## config.mk

```make
export PLATFORM = asap7
export DESIGN_NAME = adder_pipe
export DESIGN_NICKNAME = d
export VERILOG_FILES = /design/src/rtl/adder_pipe.sv
export SDC_FILE = /design/constraint.sdc
export NUM_CORES = 1
export LEC_CHECK = 0
export BUFFER_PORTS_ARGS = -buffer_cell BUFx2_ASAP7_75t_R
export CAP_MARGIN = 30
export CORE_ASPECT_RATIO = 0.9
export CORE_UTILIZATION = 58
export CORNER = WC
export CTS_CLUSTER_SIZE = 28
export DETAILED_ROUTE_END_ITERATION = 7
export PLACE_DENSITY = 0.85
export SYNTH_ARGS = -nofsm -noshare
export SYNTH_HDL_FRONTEND = slang
export SYNTH_SLANG_ARGS = --single-unit
```

## constraint.sdc

```tcl
# times in ps, capacitances in fF
create_clock -name clk -period 1420 [get_ports clk]
set_clock_uncertainty 15 [all_clocks]
set_input_delay 213 -clock clk [delete_from_list [all_inputs] [get_ports clk]]
set_output_delay 213 -clock clk [all_outputs]
set_load 2 [all_outputs]
```

## src/rtl/adder_pipe.sv

```systemverilog
// ============================================================================
// adder_pipe : WIDTH-bit adder split into STAGES carry-chained chunks,
//              one chunk per clock, with valid/ready flow control.
// Revision   : 1.0
// ============================================================================
`default_nettype none

module adder_pipe #(
  parameter int WIDTH  = 8,
  parameter int STAGES = 2
) (
  input  logic             clk,
  input  logic             rst,
  input  logic             in_valid,
  output logic             in_ready,
  input  logic [WIDTH-1:0] a,
  input  logic [WIDTH-1:0] b,
  input  logic             cin,
  input  logic             signed_mode,
  output logic             out_valid,
  input  logic             out_ready,
  output logic [WIDTH-1:0] sum,
  output logic             cout,
  output logic             ovf
);

  localparam int CW = WIDTH / STAGES;

  logic en;
  assign en       = ~out_valid | out_ready;
  assign in_ready = en;

  // Stage k keeps only the bits later stages still need: the finished low sum
  // chunks, and the operand chunks above its own.
  for (genvar k = 0; k < STAGES; k++) begin : g_stage
    localparam int REM = WIDTH - k * CW;
    localparam int HI  = (k + 1) * CW;

    logic           v_src;
    logic           c_src;
    logic           sm_src;
    logic [REM-1:0] a_src;
    logic [REM-1:0] b_src;
    logic [CW:0]    add_w;
    logic [HI-1:0]  sum_d;
    logic [HI-1:0]  sum_q;
    logic           v_q;
    logic           c_q;

    if (k == 0) begin : g_head
      assign v_src  = in_valid;
      assign c_src  = cin;
      assign sm_src = signed_mode;
      assign a_src  = a;
      assign b_src  = b;
      assign sum_d  = add_w[CW-1:0];
    end else begin : g_body
      assign v_src  = g_stage[k-1].v_q;
      assign c_src  = g_stage[k-1].c_q;
      assign sm_src = g_stage[k-1].g_fwd.sm_q;
      assign a_src  = g_stage[k-1].g_fwd.a_q;
      assign b_src  = g_stage[k-1].g_fwd.b_q;
      assign sum_d  = {add_w[CW-1:0], g_stage[k-1].sum_q};
    end

    assign add_w = {1'b0, a_src[CW-1:0]} + {1'b0, b_src[CW-1:0]} + {{CW{1'b0}}, c_src};

    always_ff @(posedge clk) begin
      if (rst) begin
        v_q   <= 1'b0;
        c_q   <= 1'b0;
        sum_q <= '0;
      end else if (en) begin
        v_q   <= v_src;
        c_q   <= add_w[CW];
        sum_q <= sum_d;
      end
    end

    if (k < STAGES - 1) begin : g_fwd
      logic [REM-CW-1:0] a_q;
      logic [REM-CW-1:0] b_q;
      logic              sm_q;

      always_ff @(posedge clk) begin
        if (rst) begin
          a_q  <= '0;
          b_q  <= '0;
          sm_q <= 1'b0;
        end else if (en) begin
          a_q  <= a_src[REM-1:CW];
          b_q  <= b_src[REM-1:CW];
          sm_q <= sm_src;
        end
      end
    end else begin : g_tail
      logic ovf_d;
      logic ovf_q;

      // Here a_src/b_src hold only the top chunk, so bit CW-1 is the operand MSB.
      assign ovf_d = sm_src ? ((a_src[CW-1] == b_src[CW-1]) & (sum_d[WIDTH-1] != a_src[CW-1]))
                            : add_w[CW];

      always_ff @(posedge clk) begin
        if (rst) begin
          ovf_q <= 1'b0;
        end else if (en) begin
          ovf_q <= ovf_d;
        end
      end
    end
  end

  assign out_valid = g_stage[STAGES-1].v_q;
  assign sum       = g_stage[STAGES-1].sum_q;
  assign cout      = g_stage[STAGES-1].c_q;
  assign ovf       = g_stage[STAGES-1].g_tail.ovf_q;

endmodule

`default_nettype wire
```

; After elaboration in Yosys (flattened, before gate mapping)
; Index checks and enable logic that the tools add are counted.
[word_totals]
input_bits = 22
out_inout_bits = 12
reg_bits = 26
wordCells = 20
[classes]
mux = 1
add_sub_neg = 4
eq_ne = 2
bitwise_logic = 3
[op_table]
columns = cell, count
row1 = $add 4x4->5, 2
row2 = $add 5x1->5, 2
row3 = $and 1x1->1, 1
row4 = $eq 1x1->1, 1
row5 = $mux 1, 1
row6 = $ne 1x1->1, 1
row7 = $not 1->1, 1
row8 = $or 1x1->1, 1

; Depth between registers and ports, before layout
; Gate-level depths: netlist (run 1).
[logic_depth]
word_depth = 5
depth_mapped = 9

; Worst setup path before layout (run 1)
; No wires, ideal clock.
[synth_timing]
path_kind = input to output
from = in out_ready
to = out in_ready
slack_ps = 882.8
required_ps = 1192.0
t_arrival_ps = 309.2
cell_stages = 3
path_cell_list = NOR2x2 INVx6 BUFx6f
[synth_between]
elab_chain_cells = 1
[synth_lines]
columns = element, line_no
row1 = "start, declared", 21  ; input logic out_ready,
row2 = $or 1x1->1, 30  ; assign en = ~out_valid | out_ready;
row3 = "end, declared", 15  ; output logic in_ready,
; No other way between the ends.

; Worst setup path in the final report (run 1)
; Same ends and word-level chain as after synthesis.

==> summary.txt, run 1 <==
Global route
  • Largest net degree at the start of global routing: 29
  • GRT Total Usage: 0.0571
  • First-pass GRT wire length: 473 um
  • Grt ovf: 0
  • Number of global-route vias before repair: 1,166

Place
  • DP Wirelength: 211 um
  • Gpl congestion: 0.470
  • Worst slack, placed: between 700 and 800 ps
  • Buffers on Ports: 33

Hold path
  • Worst hold stages: 1
  • Hold Path End: out_valid$_SDFFE_PP0P_
  • Hold_sp: g_stage[0].v_q$_SDFFE_PP0P_
  • Hold Crit Class: register to register

Setup path
  • Cell depth of the worst flop-to-flop path: 8
  • CP top delay family: buffers and inverters
  • CP Buf/Inv Count: 3
  • Reg-to-reg slack, setup: 947 ps
  • RR Startpoint: g_stage[0].g_fwd.a_q[0]$_SDFFE_PP0P_
  • Setup Crit Path Kind: primary input to primary output
  • Worst path required time: 1192 ps
  • Worst setup SP type: primary input
  • Delay of the slowest cell on the worst path: 84 ps
  • CP endpoint kind: primary output
  • Worst Path Arrival: 450 ps
  • CP most frequent cell: BUFx2
  • Crit Path Max Fanout: 28
  • Reg-to-reg endpoint: sum[7]$_SDFFE_PP0P_
  • Critical Path Slowest Stage Cell: NOR2x2
  • Critical path cell sequence: BUFx2 > NOR2x2 > INVx6 > BUFx2

Synthesis
  • Post-Syn Instances: 148
  • Yosys reg bits: 26
  • Synth unique cells: 22
  • Synthesis Warnings: 1
  • Asr flop ratio synth: 0
  • Top cell type's share of synthesized area: 0.375
  • Synth area leader: DFFHQNx1
  • Post-synthesis sequential area ratio: 0.375
  • Synth top area cells: DFFHQNx1 38%, BUFx6f 12%, OA211x2 12%, NAND2x1 6.5%, FAx1 6.1%
  • Most common cell in the netlist: DFFHQNx1
  • Syn Area/Cell: 0.137 um^2
  • Synth Cell Area: 20.2 um^2
  • Main flop type after synthesis: DFFHQNx1
  • Synth Net Count: 176
  • Synth cell count leaders: 26 x DFFHQNx1, 24 x INVx1, 20 x OA211x2

Layout
  • Layout cell share with drive strength beyond 1: 0.494
  • N_diodes: 0
  • Nets: 188
  • Filler instances: between 150 and 200
  • Synthesis-to-layout area growth: 2.67%

STA
  • # setup viols final: 0
  • Final Hold Viols: 0
  • Final period utilization: 0.478
  • Slew @ Worst Pin: 195 ps
  • Count of pins over their slew limit: 0
  • Fmax: 1.47 GHz
  • Min cycle time layout: 678 ps
  • RSZ-0062 raised after global routing: false
  • Min setup slack post-route: roughly 740 ps
  • Setup TNS: 0 ps
  • Relative slew slack: 0.391

CTS
  • Hold_buf cts: 0
  • Max Root-Sink Buffers: 2
  • CTS tree: built
  • Clock Latency Late Sink: 72 ps
  • H-tree Lvls: 1
  • CTS Buf Count: 3
  • Clk sink count: 26
  • Clock Tree Root: BUFx2
  • Postcts setup bufs: 0
  • Resized cells post-CTS: 0
  • Clock transition at path regs: 61 ps

Die
  • Die X: between 8 and 9 um
  • DIE HEIGHT: 7.60 um
  • Site row count: 20
  • Die ar.: 62.5 um^2
  • Core area: 33.2 um^2
  • IO Count: 34
  • Starting Density: 0.608

Route
  • DR WL/cell: 1.34 um
  • DR pass1 iterations: 2
  • DRT iter0 DRCs: 62
  • DR WL M3: 129 um
  • Post-DRT Antenna Nets: 0
  • M2 WL: 98 um
  • DRC Markers: 0
  • Total number of vias: 1,091
  • M4 wire length: about 26 um
  • Via density: 5.51
  • Routed WL: 266 um

Power
  • Worst VDD drop: around 0.43 mV
  • Pleak: 221 nW
  • Pwr/cell area: 1720 mW/mm^2

Run
  • Maxcap violations: 0

Outcome
  • Run status: completed
==> flip-flops by register name, summed over array words and instances (netlist names) <==
signal	cells
sum	8
g_stage.g_fwd.a_q	4
g_stage.sum_q	4
g_stage.v_q	1
out_valid	1
cout	1
g_stage.g_fwd.b_q	4
ovf	1
g_stage.c_q	1
g_stage.g_fwd.sm_q	1
==> placed cells by master, fill, tap and decap left out <==
cell	netlist	final
BUFx2	9	36
DFFHQNx1	26	26
INVx1	24	24
OA211x2	20	20
NAND2x1	15	15
FAx1	6	6
OR2x2	5	5
MAJx2	4	4
XNOR2x2	4	4
AND2x2	4	4
AO21x1	3	3
OA21x2	3	3
NOR2x2	1	1
INVx6	1	1
NOR2x1	1	1
AOI21x1	1	1
AOI211x1	1	1
OAI21x1	1	1
OR3x1	1	1
AND3x1	1	1
==> layer usage <==
layer  vias to the layer above  track usage  part of all wire
M1                         457            -                 -
M2                         565        0.115              0.37
M3                          50        0.117              0.48
M4                          19       0.0300             0.098
M5                           0       0.0181             0.041
M6                           0            0                 0
M7                           -            0                 0
==> cells by family after synthesis <==
logic type               after synthesis  synth area share
AO/OA/AOI/OAI                         29             0.164
buffers and inverters                 51             0.219
XOR/XNOR                               4            0.0317
AND/OR/NAND/NOR                       28             0.124
flip-flops                            26             0.375
adder cells (fa/ha/maj)               10            0.0866
==> worst max-delay path by stage <==
stage	start	to	slack (ps)	cells after the start
3_3_place_gp	out_ready	in_ready	747	4
2_1_floorplan	out_ready	in_ready	883	3
5_1_grt	out_ready	in_ready	729	4
6_report	out_ready	in_ready	742	4
4_1_cts	out_ready	in_ready	742	4
3_5_place_dp	out_ready	in_ready	742	4
==> layout make-up <==
| cell class | instances | area [um^2] | share of cell area |
|---|---|---|---|
| Timing Repair Buffer | 33 | 2.41 | 0.116 |
| Multi-Input combinational cell | 71 | 8.21 | 0.396 |
| Tap cell | 40 | 1.17 | 0.0562 |
| Clock buffer | 3 | 0.219 | 0.0105 |
| Inverter | 25 | 1.17 | 0.0562 |
| Sequential cell | 26 | 7.58 | 0.365 |
==> through the flow <==
stage          hold WS (ps)  total power [mW]  instances  instance area, um^2   util
3_5_place_dp           67.5            0.0301        195                 20.5  0.618
4_1_cts                66.6            0.0358        198                 20.7  0.624
5_1_grt                69.3            0.0368        198                 20.7  0.624
2_1_floorplan          63.6            0.0306        148                 20.2      -
6_report               65.7            0.0357        198                 20.7  0.624
3_3_place_gp           66.7            0.0299        195                 20.5  0.618
==> power by group <==
part	internal [mW]	leakage [nW]	total, mW	switching [mW]
Sequential	0.0191	73.6	0.0201	0.000932
Clock	0.00172	2.83	0.00634	0.00461
Combinational	0.00518	145	0.00931	0.00399
Power figures use the tool's default switching activity.
==> inputs of run 2 (changes only) <==
--- a/config.mk
+++ b/config.mk
@@ -8,11 +8,11 @@
 export BUFFER_PORTS_ARGS = -buffer_cell BUFx2_ASAP7_75t_R
 export CAP_MARGIN = 30
 export CORE_ASPECT_RATIO = 0.9
-export CORE_UTILIZATION = 58
+export CORE_UTILIZATION = 54
 export CORNER = WC
 export CTS_CLUSTER_SIZE = 28
 export DETAILED_ROUTE_END_ITERATION = 7
-export PLACE_DENSITY = 0.85
+export PLACE_DENSITY = 0.8
 export SYNTH_ARGS = -nofsm -noshare
 export SYNTH_HDL_FRONTEND = slang
 export SYNTH_SLANG_ARGS = --single-unit
==> constraint.sdc (replaced) <==
# times in ps, capacitances in fF
create_clock -name clk -period 660 [get_ports clk]
set_clock_uncertainty 15 [all_clocks]
set_input_delay 99 -clock clk [delete_from_list [all_inputs] [get_ports clk]]
set_output_delay 99 -clock clk [all_outputs]
set_load 2 [all_outputs]
==> summary.txt, run 2 (synthesized netlist as in run 1, its figures left out) <==
Run
  • Maxcap violations: 0 (unchanged)

Setup path
  • Worst Path Arrival: 396 ps (-54 ps)
  • Setup Crit Path Kind: register to primary output
  • Cell depth of the worst flop-to-flop path: 8 (unchanged)
  • Reg-to-reg slack, setup: 174 ps (-773 ps)
  • Reg-to-reg endpoint: sum[7]$_SDFFE_PP0P_
  • Crit Path Max Fanout: 28 (unchanged)
  • RR Startpoint: g_stage[0].g_fwd.a_q[0]$_SDFFE_PP0P_
  • Critical path cell sequence: NOR2x2 > INVx6 > BUFx2
  • Critical Path Slowest Stage Cell: DFFHQNx1
  • Worst path required time: 546 ps (-646 ps)
  • Delay of the slowest cell on the worst path: 105 ps (+21 ps)
  • CP Buf/Inv Count: 2 (-1)
  • Worst setup SP type: register
  • CP top delay family: buffers and inverters
  • CP endpoint kind: primary output

Global route
  • Grt ovf: 0 (unchanged)
  • Number of global-route vias before repair: 1,147 (-1.6%)
  • Largest net degree at the start of global routing: 29 (unchanged)
  • GRT Total Usage: 0.0578 (+0.000669)
  • First-pass GRT wire length: 482 um (+1.9%)

STA
  • Min setup slack post-route: 150 ps (-592 ps)
  • Final period utilization: 0.773
  • Relative slew slack: 0.371 (-0.0201)
  • Final Hold Viols: 0 (unchanged)
  • Slew @ Worst Pin: 201 ps (+6.43 ps)
  • Min cycle time layout: 510 ps
  • Count of pins over their slew limit: 0 (unchanged)
  • # setup viols final: 0 (unchanged)
  • Fmax: just under 2 GHz
  • RSZ-0062 raised after global routing: false
  • Setup TNS: 0 ps (unchanged)

Layout
  • Synthesis-to-layout area growth: 2.96%
  • Max reg flops: 8 (unchanged)
  • Most frequent cells in the layout: 36 x BUFx2, 26 x DFFHQNx1, 24 x INVx1
  • Final core utilization: 0.576 (-0.0483)
  • Nets: 188 (unchanged)
  • Layout cell share with drive strength beyond 1: 0.494 (unchanged)
  • N_diodes: 0 (unchanged)
  • Commonest non-fill, non-tap cell in the layout: BUFx2

CTS
  • CTS tree: built
  • Hold_buf cts: 0 (unchanged)
  • CTS Buf Count: 3 (unchanged)
  • Clock transition at path regs: 62 ps (about the same)
  • Clock Latency Late Sink: 73 ps (about the same)
  • Clock Tree Root: BUFx2
  • Clk sink count: 26 (unchanged)
  • Resized cells post-CTS: 0 (unchanged)
  • Max Root-Sink Buffers: 2 (unchanged)
  • H-tree Lvls: 1 (unchanged)
  • Postcts setup bufs: 0 (unchanged)

Die
  • IO Count: 34 (unchanged)
  • Site row count: 21 (+5.0%)
  • Core area: 36.1 um^2 (+8.7%)
  • Starting Density: 0.559 (-0.0486)
  • Die X: 8.45 um (+2.8%)
  • Die ar.: 65.9 um^2 (+5.5%)
  • DIE HEIGHT: 7.80 um (+2.7%)

Hold path
  • Hold_sp: rst
  • Hold Path End: out_valid$_SDFFE_PP0P_
  • Hold Crit Class: primary input to register
  • Worst hold stages: 2 (+1)

Route
  • Post-DRT Antenna Nets: 0 (unchanged)
  • DR WL/cell: 1.40 um (+4.2%)
  • Via density: 5.61 (+1.7%)
  • Highest routed layer: M5
  • DRT iter0 DRCs: 42 (-32%)
  • Total number of vias: 1,121 (+2.7%)
  • DR pass1 iterations: 2 (unchanged)
  • M2 WL: 102 um (+4.1%)
  • Routed WL: 280 um (+5.3%)
  • M4 wire length: 27 um (+3.8%)
  • DRC Markers: 0 (unchanged)
  • DR WL M3: 133 um (+3.1%)

Outcome
  • Run status: completed

Place
  • Worst slack, placed: 186 ps (-556 ps)
  • Gpl congestion: 0.482 (+2.4%)
  • DP Wirelength: 214 um (+1.8%)
  • Buffers on Ports: 33 (unchanged)

Power
  • Worst VDD drop: 1.04 mV (+140%)
  • Pwr/cell area: 3680 mW/mm^2 (+110%)
  • Pwr Total: 0.0766 mW (+110%)
  • Pleak: 221 nW (unchanged)
## run 2: metrics by stage
step                      hold slack [ps]  area (um^2)  cells
final                                18.9         20.8    200
after global routing                 14.1         20.8    200
after CTS                            16.1         20.8    200
after detailed placement             65.9         20.6    197
after global placement               66.9         20.6    197
after floorplan                      63.6         20.2    148
## run 2: power breakdown
part           internal [mW]  switching, mW
Sequential            0.0410        0.00208
Clock                0.00370        0.00992
Combinational         0.0111        0.00853
Total                 0.0558         0.0205
## run 2: worst max-delay path by stage
stage	startpoint	to	slack [ps]	depth (start not counted)
6_report	out_valid$_SDFFE_PP0P_	in_ready	150	3
5_1_grt	out_valid$_SDFFE_PP0P_	in_ready	126	3
4_1_cts	out_valid$_SDFFE_PP0P_	in_ready	147	3
3_5_place_dp	g_stage[0].g_fwd.a_q[0]$_SDFFE_PP0P_	sum[7]$_SDFFE_PP0P_	186	8
3_3_place_gp	g_stage[0].g_fwd.a_q[0]$_SDFFE_PP0P_	sum[7]$_SDFFE_PP0P_	205	8
2_1_floorplan	g_stage[0].g_fwd.a_q[0]$_SDFFE_PP0P_	sum[7]$_SDFFE_PP0P_	190	9
## run 2: area by class of cell
| type | count | area (um^2) |
|---|---|---|
| clock buffer | 3 | 0.219 |
| tap | 42 | 1.22 |
| multi-input combinational | 71 | 8.21 |
| timing repair buffer | 33 | 2.41 |
| fill | 200 | 15.3 |
| sequential | 26 | 7.58 |
| inverter | 25 | 1.17 |
## run 2: routing by layer
metal,track usage,vias to the layer above
M7,0,-
M6,0,0
M5,0.0273,0
M4,0.0258,19
M3,0.113,53
M2,0.119,592
M1,-,457
==> inputs of run 3 (changes only) <==
--- a/config.mk
+++ b/config.mk
@@ -8,11 +8,11 @@
 export BUFFER_PORTS_ARGS = -buffer_cell BUFx2_ASAP7_75t_R
 export CAP_MARGIN = 30
 export CORE_ASPECT_RATIO = 0.9
-export CORE_UTILIZATION = 54
+export CORE_UTILIZATION = 49
 export CORNER = WC
 export CTS_CLUSTER_SIZE = 28
 export DETAILED_ROUTE_END_ITERATION = 7
-export PLACE_DENSITY = 0.8
+export PLACE_DENSITY = 0.77
 export SYNTH_ARGS = -nofsm -noshare
 export SYNTH_HDL_FRONTEND = slang
 export SYNTH_SLANG_ARGS = --single-unit
==> constraint.sdc (replaced) <==
# times in ps, capacitances in fF
create_clock -name clk -period 450 [get_ports clk]
set_clock_uncertainty 15 [all_clocks]
set_input_delay 67.5 -clock clk [delete_from_list [all_inputs] [get_ports clk]]
set_output_delay 67.5 -clock clk [all_outputs]
set_load 2 [all_outputs]
==> summary.txt, run 3 (synthesized netlist as in run 1, its figures left out) <==
Outcome
  • Run status: completed

Place
  • Buffers on Ports: 33 (unchanged)
  • Cells after DPL: 202 (+2.5%)
  • DP Wirelength: 227 um (+5.9%)
  • Gpl congestion: 0.473 (-1.8%)

STA
  • Final period utilization: 0.998
  • Count of pins over their slew limit: 0 (unchanged)
  • Min cycle time layout: 449 ps
  • Slew @ Worst Pin: 153 ps (-48.0 ps)
  • Relative slew slack: 0.521 (+0.150)
  • Fmax: 2.23 GHz
  • # setup viols final: 0 (unchanged)
  • RSZ-0062 raised after global routing: true
  • Final Hold Viols: 0 (unchanged)
  • Setup TNS: 0 ps (unchanged)

Global route
  • GRT Total Usage: 0.0549 (-0.00289)
  • Grt ovf: 0 (unchanged)
  • Number of global-route vias before repair: 1,186 (+3.4%)
  • First-pass GRT wire length: 497 um (+3.1%)
  • Largest net degree at the start of global routing: 26 (-10%)

Power
  • Switching Power: 0.0307 mW (+50%)
  • Worst VDD drop: 1.95 mV (+88%)
  • Comb pwr share: 0.262 (+0.003)
  • Pwr Total: 0.113 mW (+48%)
  • P_int: 0.0823 mW (+47%)
  • Pwr/cell area: 5320 mW/mm^2 (+44%)
  • Clock share of power: 0.179 (about the same)
  • Pleak: 231 nW (+4.4%)
  • Net Sw Frac: 0.271 (+0.00305)
  • Share of power burned in registers: 0.559 (-0.005)

Run
  • Maxcap violations: 0 (unchanged)

CTS
  • Max Root-Sink Buffers: 2 (unchanged)
  • H-tree Lvls: 1 (unchanged)
  • CTS Buf Count: 3 (unchanged)
  • Clock transition at path regs: 65 ps (+3 ps)
  • Clock Latency Late Sink: 75 ps (+2 ps)
  • CTS tree: built
  • Clock Tree Root: BUFx2
  • Clk sink count: 26 (unchanged)

Setup path
  • Worst path required time: 487 ps (-59 ps)
  • CP top delay family: adder cells
  • Cell depth of the worst flop-to-flop path: 8 (unchanged)
  • Worst setup SP type: register
  • Crit Path Max Fanout: 3 (-89%)
  • RR Startpoint: g_stage[0].c_q$_SDFFE_PP0P_
  • Critical path cell sequence: INVx2 > FAx1 > MAJx2 > MAJx2 > INVx2 > FAx1 > NAND2x1 > OA211x2
  • CP endpoint kind: register
  • Reg-to-reg endpoint: sum[7]$_SDFFE_PP0P_
  • Setup Crit Path Kind: register to register
  • Worst Path Arrival: 486 ps (+90 ps)
  • Critical Path Slowest Stage Cell: DFFHQNx1
  • Delay of the slowest cell on the worst path: 94 ps (-11 ps)
  • CP Buf/Inv Count: 2 (unchanged)
  • Reg-to-reg slack, setup: 1 ps (-172 ps)

Die
  • Site row count: 22 (+4.8%)
  • Starting Density: 0.508 (-0.0513)
  • Core area: 39.8 um^2 (+10%)
  • Die X: 8.77 um (+3.8%)
  • Die ar.: 71.0 um^2 (+7.6%)
  • DIE HEIGHT: 8.09 um (+3.7%)
  • IO Count: 34 (unchanged)

Layout
  • Commonest non-fill, non-tap cell in the layout: BUFx2
  • Max reg flops: 8 (unchanged)
  • Nets: 193 (+2.7%)
  • Layout cell share with drive strength beyond 1: 0.534 (+0.0401)
  • Most frequent cells in the layout: 40 x BUFx2, 26 x DFFHQNx1, 20 x INVx1, 20 x OA211x2, 15 x NAND2x1
  • Filler instances: 201 (+0.50%)
  • Synthesis-to-layout area growth: 5.41%
  • Final Instance Count excl. Fillers: 207 (+3.5%)
  • N_diodes: 0 (unchanged)

Hold path
  • Hold Path End: out_valid$_SDFFE_PP0P_
  • Hold Crit Class: primary input to register
  • Worst hold stages: 3 (+1)
  • Hold_sp: rst

Route
  • Via density: 5.55 (-1.1%)
  • Post-DRT Antenna Nets: 0 (unchanged)
  • DR pass1 iterations: 2 (unchanged)
  • M4 wire length: 20 um (-26%)
  • DR WL M3: 137 um (+3.0%)
  • DRC Markers: 0 (unchanged)
  • DR WL/cell: 1.39 um (-0.97%)
  • M2 WL: 108 um (+5.9%)
  • Total number of vias: 1,148 (+2.4%)
  • Routed WL: 287 um (+2.5%)
  • DRT iter0 DRCs: 32 (-24%)
run 3: cell types whose count changed in the layout (fill, tap and decap cells not counted):
cell | before | now
BUFx2 | 36 | 40
INVx2 | 0 | 4
BUFx3 | 0 | 1
INVx1 | 24 | 20
run 3: per-stage QoR:
| step | instance area, um^2 | hold WS, ps | setup slack [ps] | utilization |
|---|---|---|---|---|
| 2_1_floorplan | 20.3 | 43.8 | 0.168 | - |
| 3_3_place_gp | 20.9 | 65.6 | 26.1 | 0.526 |
| 3_5_place_dp | 20.9 | 66.8 | 14.1 | 0.526 |
| 4_1_cts | 21.2 | 7.54 | 3.32 | 0.533 |
| 5_1_grt | 21.3 | 3.97 | -8.78 | 0.536 |
| 6_report | 21.3 | 8.64 | 1.07 | 0.536 |
run 3: layout make-up:
| type | count | area [um^2] | area share |
|---|---|---|---|
| multi-input combinational | 71 | 8.21 | 0.385 |
| sequential | 26 | 7.58 | 0.356 |
| timing repair buffer | 38 | 2.78 | 0.131 |
| tap | 44 | 1.28 | 0.0602 |
| inverter | 25 | 1.22 | 0.0575 |
| clock buffer | 3 | 0.219 | 0.0103 |
run 3: repair_timing:
action / 4_1_cts / 5_1_grt
hold buffers: 1 / 0
gates resized for setup: 0 / 1
setup buffers: 0 / 1
endpoints found under the setup margin: 0 / 1
endpoints found under the hold margin: 2 / 0
run 3: worst min-delay path, delay by kind of cell:
kind,cells,cell delay [ps]
buffers and inverters,2,47
AO/OA/AOI/OAI,1,13
run 3: how the worst max path moves through the flow:
stage	from	endpoint	slack (ps)	cells past startpoint
3_3_place_gp	g_stage[0].g_fwd.b_q[0]$_SDFFE_PP0P_	sum[7]$_SDFFE_PP0P_	26	8
6_report	g_stage[0].c_q$_SDFFE_PP0P_	sum[7]$_SDFFE_PP0P_	1	8
2_1_floorplan	g_stage[0].g_fwd.b_q[0]$_SDFFE_PP0P_	sum[7]$_SDFFE_PP0P_	0.2	9
3_5_place_dp	g_stage[0].g_fwd.b_q[0]$_SDFFE_PP0P_	sum[7]$_SDFFE_PP0P_	14	8
4_1_cts	g_stage[0].g_fwd.b_q[0]$_SDFFE_PP0P_	sum[7]$_SDFFE_PP0P_	3	8
5_1_grt	g_stage[0].c_q$_SDFFE_PP0P_	sum[7]$_SDFFE_PP0P_	-9	8
run 3: layer usage:
layer,GRT usage,part of all wire,up-vias
M2,0.113,0.38,606
M7,0,0,-
M3,0.103,0.48,46
M6,0,0,0
M5,0.0344,0.070,0
M1,-,-,468
M4,0.0208,0.070,28
run 3: power groups by stage:
stage,combinational [mW],sequential (mW),clock [mW]
floorplan,0.0309,0.0652,0
global placement,0.0290,0.0654,0
detailed placement,0.0295,0.0655,0
CTS,0.0297,0.0633,0.0205
global route,0.0313,0.0637,0.0223
finish,0.0296,0.0633,0.0203
